[config.mk]
export PLATFORM = ihp-sg13g2
export DESIGN_NAME = mem_port_arbiter
export DESIGN_NICKNAME = d
export VERILOG_FILES = /design/src/rtl/mem_port_arbiter_pkg.sv /design/src/rtl/mem_arb_rr_pick.sv /design/src/rtl/mem_port_arbiter.sv
export SDC_FILE = /design/constraint.sdc
export NUM_CORES = 1
export LEC_CHECK = 0
export BUFFER_PORTS_ARGS = -buffer_cell sg13g2_buf_1
export CORE_ASPECT_RATIO = 0.7
export CORE_MARGIN = 20
export CORE_UTILIZATION = 55
export DETAILED_ROUTE_END_ITERATION = 6
export PLACE_DENSITY = 0.95
export SLEW_MARGIN = 20
export SYNTH_ARGS = -nofsm -noshare
export SYNTH_HDL_FRONTEND = slang
export SYNTH_SLANG_ARGS = --single-unit
[constraint.sdc]
create_clock -name clk -period 1.7 [get_ports clk]
set_clock_uncertainty 0.05 [all_clocks]
set_input_delay 0.085 -clock clk [delete_from_list [all_inputs] [get_ports clk]]
set_output_delay 0.085 -clock clk [all_outputs]
set_load 0.05 [all_outputs]
[src/rtl/mem_port_arbiter_pkg.sv]
// rtl/mem_port_arbiter_pkg.sv - shared encodings for the line-refill port arbiter
package mem_port_arbiter_pkg;

    localparam int LINE_W_DEF = 128;

    typedef enum logic [1:0] {
        ARB_IDLE = 2'd0,
        ARB_BUSY = 2'd1,
        ARB_DONE = 2'd2
    } arb_state_t;

    typedef enum logic {
        GNT_I = 1'b0,
        GNT_D = 1'b1
    } gnt_t;

endpackage

[src/rtl/mem_arb_rr_pick.sv]
// rtl/mem_arb_rr_pick.sv - combinational I/D grant selection
module mem_arb_rr_pick
    import mem_port_arbiter_pkg::*;
#(
    parameter bit RR_EN = 1'b1
) (
    input  logic i_ireq,
    input  logic i_dreq,
    input  gnt_t i_last_grant,
    output gnt_t o_grant
);

    // On a tie, fixed priority favours D; round-robin favours whoever did not win last.
    always_comb begin
        o_grant = GNT_I;
        if (i_ireq && i_dreq) begin
            o_grant = (!RR_EN || i_last_grant == GNT_I) ? GNT_D : GNT_I;
        end else if (i_dreq) begin
            o_grant = GNT_D;
        end
    end

endmodule

[src/rtl/mem_port_arbiter.sv]
// rtl/mem_port_arbiter.sv - shares one line-refill memory port between ICache and DCache
module mem_port_arbiter
    import mem_port_arbiter_pkg::*;
#(
    parameter int ADDR_W    = 32,
    parameter int LINE_W    = LINE_W_DEF,
    parameter bit RR_EN     = 1'b1,
    parameter int TIMEOUT_W = 8
) (
    input  logic              clk,
    input  logic              rst_n,
    input  logic              i_valid_req_i,
    input  logic [ADDR_W-1:0] i_addr_i,
    output logic              i_ready_o,
    output logic [LINE_W-1:0] i_data_o,
    input  logic              d_valid_req_i,
    input  logic [ADDR_W-1:0] d_addr_i,
    input  logic              d_we_i,
    input  logic [LINE_W-1:0] d_wdata_i,
    output logic              d_ready_o,
    output logic [LINE_W-1:0] d_data_o,
    output logic [ADDR_W-1:0] mem_addr_o,
    output logic              mem_valid_req_o,
    output logic              mem_we_o,
    output logic [LINE_W-1:0] mem_wdata_o,
    input  logic              mem_ready_i,
    input  logic [LINE_W-1:0] mem_data_i,
    output logic              timeout_err_o
);

    localparam logic [TIMEOUT_W-1:0] CNT_MAX = '1;
    localparam logic [TIMEOUT_W-1:0] CNT_ONE = {{(TIMEOUT_W-1){1'b0}}, 1'b1};

    arb_state_t            r_state;
    gnt_t                  r_gnt;
    gnt_t                  r_last_grant;
    logic [TIMEOUT_W-1:0]  r_cnt;
    logic                  r_i_ready;
    logic                  r_d_ready;
    logic [LINE_W-1:0]     r_i_data;
    logic [LINE_W-1:0]     r_d_data;
    logic [ADDR_W-1:0]     r_mem_addr;
    logic                  r_mem_valid;
    logic                  r_mem_we;
    logic [LINE_W-1:0]     r_mem_wdata;
    logic                  r_timeout_err;
    gnt_t                  w_pick;

    mem_arb_rr_pick #(
        .RR_EN(RR_EN)
    ) u_pick (
        .i_ireq      (i_valid_req_i),
        .i_dreq      (d_valid_req_i),
        .i_last_grant(r_last_grant),
        .o_grant     (w_pick)
    );

    always_ff @(posedge clk) begin
        if (!rst_n) begin
            r_state       <= ARB_IDLE;
            r_gnt         <= GNT_I;
            r_last_grant  <= GNT_D;
            r_cnt         <= '0;
            r_i_ready     <= 1'b0;
            r_d_ready     <= 1'b0;
            r_i_data      <= '0;
            r_d_data      <= '0;
            r_mem_addr    <= '0;
            r_mem_valid   <= 1'b0;
            r_mem_we      <= 1'b0;
            r_mem_wdata   <= '0;
            r_timeout_err <= 1'b0;
        end else begin
            case (r_state)
                ARB_IDLE: begin
                    if (i_valid_req_i || d_valid_req_i) begin
                        r_gnt        <= w_pick;
                        r_last_grant <= w_pick;
                        if (w_pick == GNT_D) begin
                            r_mem_addr  <= d_addr_i;
                            r_mem_we    <= d_we_i;
                            r_mem_wdata <= d_wdata_i;
                        end else begin
                            r_mem_addr  <= i_addr_i;
                            r_mem_we    <= 1'b0;
                            r_mem_wdata <= '0;
                        end
                        r_mem_valid <= 1'b1;
                        r_cnt       <= '0;
                        r_state     <= ARB_BUSY;
                    end
                end
                ARB_BUSY: begin
                    r_cnt <= r_cnt + CNT_ONE;
                    // A response on the last counted cycle still beats the timeout.
                    if (mem_ready_i) begin
                        r_mem_valid <= 1'b0;
                        r_state     <= ARB_DONE;
                        if (r_gnt == GNT_D) begin
                            r_d_ready <= 1'b1;
                            if (!r_mem_we) begin
                                r_d_data <= mem_data_i;
                            end
                        end else begin
                            r_i_ready <= 1'b1;
                            r_i_data  <= mem_data_i;
                        end
                    end else if (r_cnt == CNT_MAX) begin
                        r_mem_valid   <= 1'b0;
                        r_timeout_err <= 1'b1;
                        r_state       <= ARB_DONE;
                        if (r_gnt == GNT_D) begin
                            r_d_ready <= 1'b1;
                            r_d_data  <= '0;
                        end else begin
                            r_i_ready <= 1'b1;
                            r_i_data  <= '0;
                        end
                    end
                end
                ARB_DONE: begin
                    r_i_ready <= 1'b0;
                    r_d_ready <= 1'b0;
                    r_state   <= ARB_IDLE;
                end
                default: begin
                    r_state <= ARB_IDLE;
                end
            endcase
        end
    end

    assign i_ready_o       = r_i_ready;
    assign i_data_o        = r_i_data;
    assign d_ready_o       = r_d_ready;
    assign d_data_o        = r_d_data;
    assign mem_addr_o      = r_mem_addr;
    assign mem_valid_req_o = r_mem_valid;
    assign mem_we_o        = r_mem_we;
    assign mem_wdata_o     = r_mem_wdata;
    assign timeout_err_o   = r_timeout_err;

endmodule

## After elaboration in Yosys (flattened, before gate mapping)

Index checks and enable logic that the tools add are counted.

| operators by class | value |
|---|---|
| add/sub/neg operators | 1 |
| $mul | 0 |
| divide/modulo/power cells | 0 |
| $lt $le $gt $ge | 0 |
| equality and inequality tests | 6 |
| shift-type cells | 0 |
| mux-type cells | 33 |
| bitwise operators | 2 |
| reductions and logical operators | 14 |

Operators by type and width:

| operator | number |
|---|---|
| $mux 128 | 10 |
| $mux 32 | 1 |
| $pmux 8 s2 | 1 |
| $mux 1 | 13 |
| $reduce_and 3->1 | 3 |
| $add 8x1->8 const B | 1 |
| $eq 8x8->1 const B | 1 |
| $mux 8 | 1 |
| $reduce_and 2->1 | 4 |
| $mux 2 | 3 |
| $pmux 1 s2 | 3 |
| $reduce_bool 2->1 | 3 |
| $ne 2x2->1 const B | 2 |
| $pmux 2 s2 | 1 |
| $reduce_and 4->1 | 1 |
| $ne 3x3->1 const B | 1 |
| $eq 2x1->1 const B | 1 |
| $eq 2x2->1 const B | 1 |
| $logic_not 2->1 | 1 |
| $not 1->1 | 2 |
| $logic_and 1x1->1 | 1 |
| $logic_or 1x1->1 | 1 |

| storage, ports and cells | value |
|---|---|
| register bits after elaboration | 433 |
| latch bits | 0 |
| RAM bits | 0 |
| bits in read-only memories | 0 |
| input bits | 326 |
| output and inout bits | 421 |
| memories | 0 |

## Longest topological paths before layout

Gate-level depths: netlist (run 1).

| logic depth | value |
|---|---|
| depth in word-level cells | 4 |
| mapped depth | 9 |
| depth with buffers taken out | 4 |

## Hierarchy

Synthesis (run 1) repeated with hierarchy kept, for this count alone.

| unflattened totals | value |
|---|---|
| cell total of the unflattened synthesis | 1934 |
| area total of the unflattened synthesis | 34118.0 µm² |

By module, submodules not included:

| module | instances | cells each | area each (µm²) |
|---|---|---|---|
| mem_port_arbiter | 1 | 1932 | 34096.2 |
| mem_arb_rr_pick | 1 | 2 | 21.8 |

## Worst setup path after synthesis (run 1)

OpenSTA, ideal clock, no wires.

| path | value |
|---|---|
| path type | register to register |
| from | register r_state[1] |
| to | register r_d_data[100], in the netlist d_data_o[100] |
| setup time | 0.122 ns |
| arrival | 0.964 ns |
| required time | 1.528 ns |
| path slack | 0.564 ns |
| stages on the path, launching flop included | 10 |
| path through | dfrbpq_1 -> buf_8 -> nand2b_2 -> buf_8 -> or4_1 -> nand3_1 -> buf_2 -> buf_16 -> buf_16 -> o21ai_1 |

| on the way | value |
|---|---|
| word-level cells in the longest chain between the ends | 2 |

Ends and longest elaborated chain:

| element | line | source |
|---|---|---|
| from (decl) | mem_port_arbiter.sv:34 | `arb_state_t r_state;` |
| from (signal assigned) | mem_port_arbiter.sv:60 | `r_state <= ARB_IDLE;` |
| from (signal assigned) | mem_port_arbiter.sv:90 | `r_state <= ARB_BUSY;` |
| from (signal assigned) | mem_port_arbiter.sv:98 | `r_state <= ARB_DONE;` |
| $eq 2x1->1 | mem_port_arbiter.sv:74 | `case (r_state)` |
| $reduce_and 4->1 (no source line) | -- |  |
| to (signal assigned) | mem_port_arbiter.sv:102 | `r_d_data <= mem_data_i;` |
| to (decl) | mem_port_arbiter.sv:41 | `logic [LINE_W-1:0] r_d_data;` |

Every way passes these cells.
A chain may end at the register's enable or synchronous reset.

## Worst setup path in the final report (run 1)

| path | value |
|---|---|
| from | register r_state[0] |
| to | register r_i_data[62], in the netlist i_data_o[62] |

| on the way | value |
|---|---|
| word-level cells in the longest chain between the ends | 2 |

Ends and longest elaborated chain:

| element | line | source |
|---|---|---|
| $eq 2x1->1 | mem_port_arbiter.sv:74 |  |
| $reduce_and 3->1 (no source line) | -- |  |
| to (signal assigned) | mem_port_arbiter.sv:106 | `r_i_data <= mem_data_i;` |
| to (decl) | mem_port_arbiter.sv:40 | `logic [LINE_W-1:0] r_i_data;` |

Every way passes these cells.

==> results of run 1 <==
worst min-delay path, stage by stage:
cell,delay [ns]
buf_1,0.05
mux2_1,0.09
a21o_1,0.10
cell families after synthesis:
group                     Yosys count
DFF                               433
muxes                              32
and+or+nand+nor                   470
other                               1
buffers and inverters             398
AOI/OAI and AO/OA                 562
xor gates and xnor gates            5
where the power goes:
| group | total (W) | internal, W | switching (W) |
|---|---|---|---|
| Clock | 0.00915 | 0.00565 | 0.00350 |
| Combinational | 0.00283 | 0.000864 | 0.00197 |
| Sequential | 0.0145 | 0.0143 | 0.000215 |
Yosys cell counts, drive strengths merged:
library cell | instances | share of area
a21o | 33 | 0.012
a21oi | 137 | 0.036
a22oi | 1 | 0.00032
and2 | 33 | 0.0087
and3 | 2 | 0.00074
and4 | 2 | 0.00085
buf | 135 | 0.062
dfrbpq | 433 | 0.62
inv | 263 | 0.042
mux2 | 32 | 0.017
nand2 | 393 | 0.085
nand2b | 3 | 0.00095
nand3 | 4 | 0.0011
nand3b | 1 | 0.00037
nand4 | 2 | 0.00063
nor2 | 10 | 0.0022
nor2b | 3 | 0.00090
nor3 | 5 | 0.0015
nor4 | 7 | 0.0029
o21ai | 391 | 0.10
or2 | 3 | 0.00079
or4 | 2 | 0.00085
tiehi | 1 | 0.00021
xnor2 | 5 | 0.0021
sequential cells by signal, summed over array words and instances (netlist names):
register         cells
r_gnt                1
i_ready_o            1
timeout_err_o        1
mem_we_o             1
r_cnt                8
i_data_o           128
mem_wdata_o        128
r_last_grant         1
mem_addr_o          32
d_ready_o            1
r_state              2
mem_valid_req_o      1
d_data_o           128
what timing repair did:
item,CTS,global route
hold endpoints to repair,384,0
setup buffers,0,7
gates resized for setup,0,16
hold buffers,261,0
endpoints found under the setup margin,0,95
final cells by class:
cell class	count	area (sq um)
Sequential cell	433	21200
Tie cell	433	3140
Multi-Input combinational cell	1069	9580
Clock inverter	1	5.44
Inverter	263	1430
Timing Repair Buffer	1237	11500
Fill cell	1779	11000
Clock buffer	66	2990
metal layers:
metal | GRT usage | vias to the layer above
Metal3 | 0.282 | 3532
Metal1 | - | 9202
Metal4 | 0.109 | 359
Metal2 | 0.558 | 11200
Metal5 | 0.00180 | -
per-stage QoR:
stage	setup WS [ns]	util	total power, W
2_1_floorplan	0.564	-	0.0160
3_3_place_gp	0.239	0.698	0.0166
3_5_place_dp	0.0902	0.699	0.0167
4_1_cts	0.0228	0.818	0.0258
5_1_grt	-0.0719	0.820	0.0268
6_report	-0.0645	0.820	0.0265
final timing paths:
check / slack [ns] / cells after the start / startpoint / end
worst max-delay path: -0.06 / 7 / r_state[0] / i_data_o[62]
worst min-delay path: 0.05 / 3 / d_addr_i[21] / mem_addr_o[21]
worst max register to register: -0.06 / 7 / r_state[0] / i_data_o[62]
worst min register to register: 0.24 / 2 / mem_wdata_o[64] / mem_wdata_o[64]
placed cells by master (no fill, tap or decap), types with 3 or more instances in the layout:
cell / instances
buf_1: 941
dfrbpq_1: 432
nand2_2: 22
or2_1: 3
inv_1: 263
nor3_1: 4
a21o_1: 33
tiehi: 433
mux2_1: 32
buf_2: 26
buf_8: 5
a21oi_1: 137
dlygate4sd3_1: 261
buf_4: 4
nor2_1: 9
nand2_1: 371
buf_16: 66
o21ai_1: 391
xnor2_1: 5
nand3_1: 4
nor4_1: 5
and2_1: 33
==> impl_metrics.json, run 1 <==
{
  "clk_path_buf_depth": 3,
  "critPathCaptureType": "flop",
  "worst_ir_drop_vdd_mv": 21.1,
  "cts_buf_count": 64,
  "via_count_of_the_first_global_routing_pass": 22000,
  "critical_path.max_fanout": 8,
  "antenna_violations_before_repair": 0,
  "rows": 54,
  "dr.max_layer_used": "Metal5",
  "antenna_violating_nets_post_route": 0,
  "fp.dieH_um": 249,
  "cts_max_level": 3,
  "timing_worst_setup_path_type": "reg2reg",
  "syn-instance-count": 1901,
  "layoutNonFillerInstCount": 3502,
  "yosysSeqAreaShare": 0.618,
  "synth_xor_area_frac": 0.00211,
  "critical_path.startpoint_type": "flop",
  "area_growth_pct": 45.2,
  "hold_slack_ns": 0.0452,
  "synthesis.yosys.warnings": 1,
  "setup_viol": 4,
  "grt_use_total": 0.227,
  "status": "finished with violations",
  "hold_violations": 0,
  "tightest_slew_ns": 0.338,
  "dr_wl_metal3_um": 54500,
  "synth.cell_area_sq_um": 34300,
  "hp-class": "in2reg",
  "fanout_violations": 0,
  "stdcell_area_sq_um": 49900,
  "drt_pre_antenna_iters": 6,
  "cts_tree": "done",
  "syn_area_per_cell_sq_um": 18.1,
  "wire_length_on_metal2_um": 64400,
  "power_density_of_the_placed_cells_nw_per_um2": 532,
  "clock_transition_at_the_registers_of_the_reported_paths_ns": 0.03,
  "failed_checks": "setup timing",
  "drcViolationCount": 0,
  "pin_count": 747,
  "critical-path-max-stage-delay_ns": 0.27,
  "hpwl_um": 90100,
  "slowest_cp_cell": "dfrbpq_1",
  "die_width_um": 339,
  "routed_wire_length_per_instance_um": 45.2,
  "routed_wl_um": 158000,
  "netlist-cell-type-count": 35,
  "core_area_sq_um": 60800,
  "rd_place_congestion": 0.665,
  "slew_hr": 0.865,
  "routed-via-count": 24300,
  "clock_latency_of_the_later_clocked_register_in_the_worst_skew_pair_ns": 0.29,
  "global_route_wire_length_before_repair_um": 208000,
  "p_leak_nw": 1170,
  "crit_path_cell_trace": "nor2b_2, buf_1, nand2_2, buf_1, buf_1, o21ai_1, a21oi_1",
  "crit_buf_inv": 3,
  "period_needed_ns": 1.76,
  "num_tap_cells": 0,
  "complex_gate_fraction_of_the_synthesized_area": 0.152,
  "drt-vias-per-instance": 6.95,
  "layout-drive-gt1-share": 0.0374,
  "placed_area_sq_um": 42500,
  "placed_cells": 3167,
  "number_of_flip_flops_and_latches_in_the_synthesized_netlist": 433,
  "n_antenna_cell": 0,
  "worst_path_most_repeated_cell": "buf_1",
  "final_critical_path_setup_slack_ns": -0.0645,
  "globalRoute.totalOverflow": 0,
  "maxCapViolCount": 0,
  "fmax_mhz": 567,
  "final_nets": 3827,
  "worst-endpoint-required_ns": 1.78,
  "timing.setup.tns_ns": -0.0885,
  "clock_sink_count": 433,
  "crit_family": "buffers and inverters",
  "metal4WireLength_um": 37300,
  "critical_path_arrival_ns": 1.84,
  "cts.root.buffer_cell": "buf_16",
  "maximum_number_of_pins_on_one_net_before_global_route_repair": 9,
  "die_area_sq_um": 84400,
  "mux_share_of_post_synthesis_cell_area": 0.0169,
  "drtIter0Drc": 4406,
  "fin_max_slew_vios": 0,
  "synth-simple-area-share": 0.108,
  "dominant_combinational_cell_family_by_area_after_synthesis": "compound AO/OA/AOI/OAI gates",
  "portBuffers": 746,
  "layout_worst_path_cycle_share": 1.04,
  "floorplan.initialDensity": 0.565
}
(Power assumes the default switching activity.)
==> run 2, diff against run 1 <==
Settings changed: CORE_MARGIN 20 to 18.
==> impl_metrics.json, run 2 (same netlist as run 1, synthesis figures left out) <==
{
  "status": "completed",
  "fmax_mhz": 601,
  "hp-class": "in2reg",
  "fanout_violations": 0,
  "rd_place_congestion": 0.637,
  "antenna_violations_before_repair": 0,
  "p_leak_nw": 1240,
  "most-common-layout-cells": "buf_1 (921), dfrbpq_1 (433), tiehi (433), o21ai_1 (391), nand2_1 (371)",
  "dp_slack_ns": 0.154,
  "hold_violations": 0,
  "clock_latency_of_the_later_clocked_register_in_the_worst_skew_pair_ns": 0.28,
  "drt_pre_antenna_iters": 6,
  "die_area_sq_um": 82000,
  "drt-vias-per-instance": 6.71,
  "timing_worst_setup_path_type": "in2reg",
  "power_density_of_the_placed_cells_nw_per_um2": 527,
  "placed_area_sq_um": 42600,
  "setup_viol": 0,
  "layoutNonFillerInstCount": 3499,
  "global_route_wire_length_before_repair_um": 203000,
  "clock_transition_at_the_registers_of_the_reported_paths_ns": 0.03,
  "final_nets": 3824,
  "dr_wl_metal3_um": 51600,
  "via_count_of_the_first_global_routing_pass": 21900,
  "tightest_slew_ns": 0.402,
  "layout_commonest_cell": "buf_1",
  "clock_sink_count": 433,
  "drcViolationCount": 0,
  "critPathCaptureType": "flop",
  "dr.max_layer_used": "Metal5",
  "clk_path_buf_depth": 3,
  "fp.dieH_um": 245,
  "finish.utilization": 0.807,
  "antenna_violating_nets_post_route": 0,
  "cts_buf_count": 64,
  "pin_count": 747,
  "rows": 55,
  "layout_worst_path_cycle_share": 0.978,
  "cts.root.buffer_cell": "buf_16",
  "layout-drive-gt1-share": 0.0409,
  "period_needed_ns": 1.66,
  "hpwl_um": 85600,
  "routed-via-count": 23500,
  "stdcell_area_sq_um": 50000,
  "cts_max_level": 3,
  "slew_hr": 0.840,
  "final_critical_path_setup_slack_ns": 0.0368,
  "floorplan.initialDensity": 0.554,
  "fin_max_slew_vios": 0,
  "critical_path_arrival_ns": 1.71,
  "area_growth_pct": 45.6,
  "routed_wl_um": 147000,
  "maxCapViolCount": 0,
  "fillCellCount": 1834,
  "num_tap_cells": 0,
  "placed_cells": 3163,
  "rsz0062_at_grt": "no",
  "maximum_number_of_pins_on_one_net_before_global_route_repair": 9,
  "cts_tree": "done",
  "drtIter0Drc": 3920,
  "worst-endpoint-required_ns": 1.75,
  "critical_path.max_fanout": 8,
  "core_area_sq_um": 62000,
  "globalRoute.totalOverflow": 0,
  "die_width_um": 335,
  "metal4WireLength_um": 31100,
  "grt_use_total": 0.225,
  "n_antenna_cell": 0,
  "critical_path.startpoint_type": "primary input",
  "portBuffers": 746,
  "worst_ir_drop_vdd_mv": 9.69,
  "routed_wire_length_per_instance_um": 41.9,
  "wire_length_on_metal2_um": 62400,
  "timing.setup.tns_ns": 0
}
## run 2: cell count changes in the layout (fill, tap and decap cells not counted)
cell / delta
dfrbpq_2: -1
buf_4: +7
dlygate4sd3_1: +5
a21oi_2: +1
dfrbpq_1: +1
buf_2: +2
buf_1: -20
a21oi_1: -1
buf_8: +3
## run 2: stage by stage
stage	total power [W]	hold WS, ns
final	0.0263	0.0476
after detailed placement	0.0167	0.208
after global routing	0.0267	0.00148
after global placement	0.0166	0.203
after CTS	0.0257	0.000928
after floorplan	0.0160	0.124
## run 2: metal layers
layer,up-vias,GRT usage
Metal5,-,0.00399
Metal4,230,0.107
Metal3,3092,0.280
Metal2,11000,0.545
Metal1,9203,-
## run 2: timing repair
action                                  in CTS  in global routing
gates resized for setup                      0                  6
hold endpoints to repair                   388                  1
endpoints found under the setup margin       0                 13
hold buffers                               264                  2
setup buffers                                0                  3
## run 2: area by class of cell
| cell class | instances | area, sq um | share of cell area |
|---|---|---|---|
| timing repair buffer | 1234 | 11600 | 0.233 |
| inverter | 263 | 1430 | 0.0287 |
| multi-input combinational | 1069 | 9580 | 0.192 |
| clock inverter | 1 | 5.44 | 0.000109 |
| sequential | 433 | 21200 | 0.424 |
| clock buffer | 66 | 2990 | 0.0599 |
| tie | 433 | 3140 | 0.0629 |
## run 2: path summary, 6_finish.rpt
check	start	to	slack, ns	cells after the start
max	d_valid_req_i	mem_wdata_o[37]	0.04	9
min reg2reg	timeout_err_o	timeout_err_o	0.23	2
max reg2reg	r_state[0]	i_data_o[58]	0.05	6
min	d_addr_i[28]	mem_addr_o[28]	0.05	3
## run 2: worst max-delay path, stage by stage
cell and delay [ns]:
dlygate4sd3_1 0.38, buf_1 0.13, inv_1 0.04, a21oi_1 0.11, nand3_1 0.10, buf_2 0.19
buf_1 0.20, buf_1 0.20, o21ai_1 0.27
## run 2: power breakdown
part | internal, W | switching, W | total [W]
sequential | 0.0143 | 0.000216 | 0.0145
combinational | 0.000881 | 0.00190 | 0.00278
clock | 0.00565 | 0.00337 | 0.00903
==> run 3, diff against run 2 <==
Settings changed: BUFFER_PORTS_ARGS -buffer_cell sg13g2_buf_1 to unset, DONT_BUFFER_PORTS set to 1, PLACE_DENSITY 0.95 to 0.86.
==> impl_metrics.json, run 3 (same netlist as run 1, synthesis figures left out) <==
{
  "maximum_number_of_pins_on_one_net_before_global_route_repair": 9,
  "global_route_wire_length_before_repair_um": 168000,
  "dr.max_layer_used": "Metal5",
  "hold_start": "i_valid_req_i",
  "setup_viol": 0,
  "grt_use_total": 0.184,
  "drt-vias-per-instance": 6.84,
  "timing_worst_setup_path_type": "reg2reg",
  "clock_sink_count": 433,
  "final_nets": 3133,
  "worst_path_most_repeated_cell": "buf_1",
  "timing.rr.start": "r_state[0]",
  "fin_max_slew_vios": 0,
  "placed_area_sq_um": 37200,
  "most-common-layout-cells": "dfrbpq_1 (433), tiehi (433), o21ai_1 (391), nand2_1 (371), dlygate4sd3_1 (326)",
  "critPathCaptureType": "flop",
  "worst_ir_drop_vdd_mv": 14.5,
  "hold_violations": 0,
  "crit_path_cell_trace": "nor2_2, a21oi_1, buf_8, buf_1, buf_1, buf_2, nand2_1, o21ai_1",
  "placed_cells": 2414,
  "hp-class": "in2reg",
  "slew_hr": 0.861,
  "num_tap_cells": 0,
  "die_width_um": 335,
  "drtIter0Drc": 2779,
  "hpwl_um": 75400,
  "dp_slack_ns": 0.108,
  "layout_worst_path_cycle_share": 0.958,
  "p_leak_nw": 1470,
  "critical_path_arrival_ns": 1.70,
  "portBuffers": 0,
  "drcViolationCount": 0,
  "routed_wire_length_per_instance_um": 42.9,
  "rows": 55,
  "timing.setup.tns_ns": 0,
  "period_needed_ns": 1.63,
  "worst_setup_path_startpoint": "r_state[0]",
  "dr_wl_metal3_um": 46900,
  "worst-endpoint-required_ns": 1.77,
  "rd_place_congestion": 0.628,
  "pin_count": 747,
  "area_growth_pct": 32.6,
  "clk_path_buf_depth": 3,
  "drt_pre_antenna_iters": 5,
  "finish.utilization": 0.735,
  "final_critical_path_setup_slack_ns": 0.0715,
  "die_area_sq_um": 82000,
  "clock_latency_of_the_later_clocked_register_in_the_worst_skew_pair_ns": 0.29,
  "critical_path.max_fanout": 8,
  "fp.dieH_um": 245,
  "routed_wl_um": 120000,
  "rsz0062_at_grt": "no",
  "metal4WireLength_um": 17900,
  "tightest_slew_ns": 0.349,
  "maxCapViolCount": 0,
  "slowest_cp_cell": "dfrbpq_1",
  "fmax_mhz": 614,
  "power_density_of_the_placed_cells_nw_per_um2": 567,
  "critical-path-max-stage-delay_ns": 0.27,
  "critical_path.startpoint_type": "flop",
  "layoutNonFillerInstCount": 2808,
  "crit_buf_inv": 4,
  "core_area_sq_um": 62000,
  "stdcell_area_sq_um": 45500,
  "via_count_of_the_first_global_routing_pass": 17700,
  "routed-via-count": 19200,
  "antenna_violations_before_repair": 0,
  "globalRoute.totalOverflow": 0,
  "crit_family": "buffers and inverters",
  "cts_tree": "done",
  "cts_buf_count": 64,
  "status": "completed",
  "floorplan.initialDensity": 0.554,
  "clock_transition_at_the_registers_of_the_reported_paths_ns": 0.03,
  "cts.root.buffer_cell": "buf_16",
  "layout-drive-gt1-share": 0.0513,
  "n_antenna_cell": 0,
  "antenna_violating_nets_post_route": 0,
  "fanout_violations": 0,
  "wire_length_on_metal2_um": 54900,
  "cts_max_level": 3
}
[run 3: cell type report]
| cell class | count | area [sq um] |
|---|---|---|
| Tie cell | 433 | 3140 |
| Timing Repair Buffer | 543 | 7170 |
| Clock inverter | 1 | 5.44 |
| Inverter | 263 | 1430 |
| Clock buffer | 66 | 2990 |
| Sequential cell | 433 | 21200 |
| Multi-Input combinational cell | 1069 | 9580 |
| Fill cell | 2107 | 16400 |
[run 3: worst min-delay path, stage by stage]
cell and delay (ns):
or2_1 0.09, a22oi_1 0.07, a21oi_1 0.06
[run 3: power by group]
group          switching (W)  internal, W
logic               0.000966     0.000754
clock network        0.00320      0.00565
registers           0.000919       0.0143
total                0.00509       0.0207
[run 3: path summary, 6_finish.rpt]
kind	endpoint	slack, ns	cells past startpoint
max reg2reg	mem_wdata_o[36]	0.07	8
max	mem_wdata_o[36]	0.07	8
min	mem_valid_req_o	0.04	3
min reg2reg	r_cnt[5]	0.29	2
[run 3: what timing repair did]
| action | in CTS | in global routing |
|---|---|---|
| resized for setup | 0 | 5 |
| setup endpoints to repair | 0 | 29 |
| setup buffers | 0 | 1 |
| hold endpoints to repair | 422 | 0 |
| hold buffers | 326 | 0 |
[run 3: through the flow]
step                      power (W)  hold slack (ns)
after global placement       0.0162            0.116
after CTS                    0.0254          0.00445
after detailed placement     0.0163            0.128
final                        0.0258           0.0398
after floorplan              0.0160            0.124
after global routing         0.0262           0.0206
[run 3: per-layer routing]
layer	up-vias	GRT usage
Metal1	7819	-
Metal3	2022	0.256
Metal2	9287	0.456
Metal4	88	0.0499
Metal5	-	0.00137
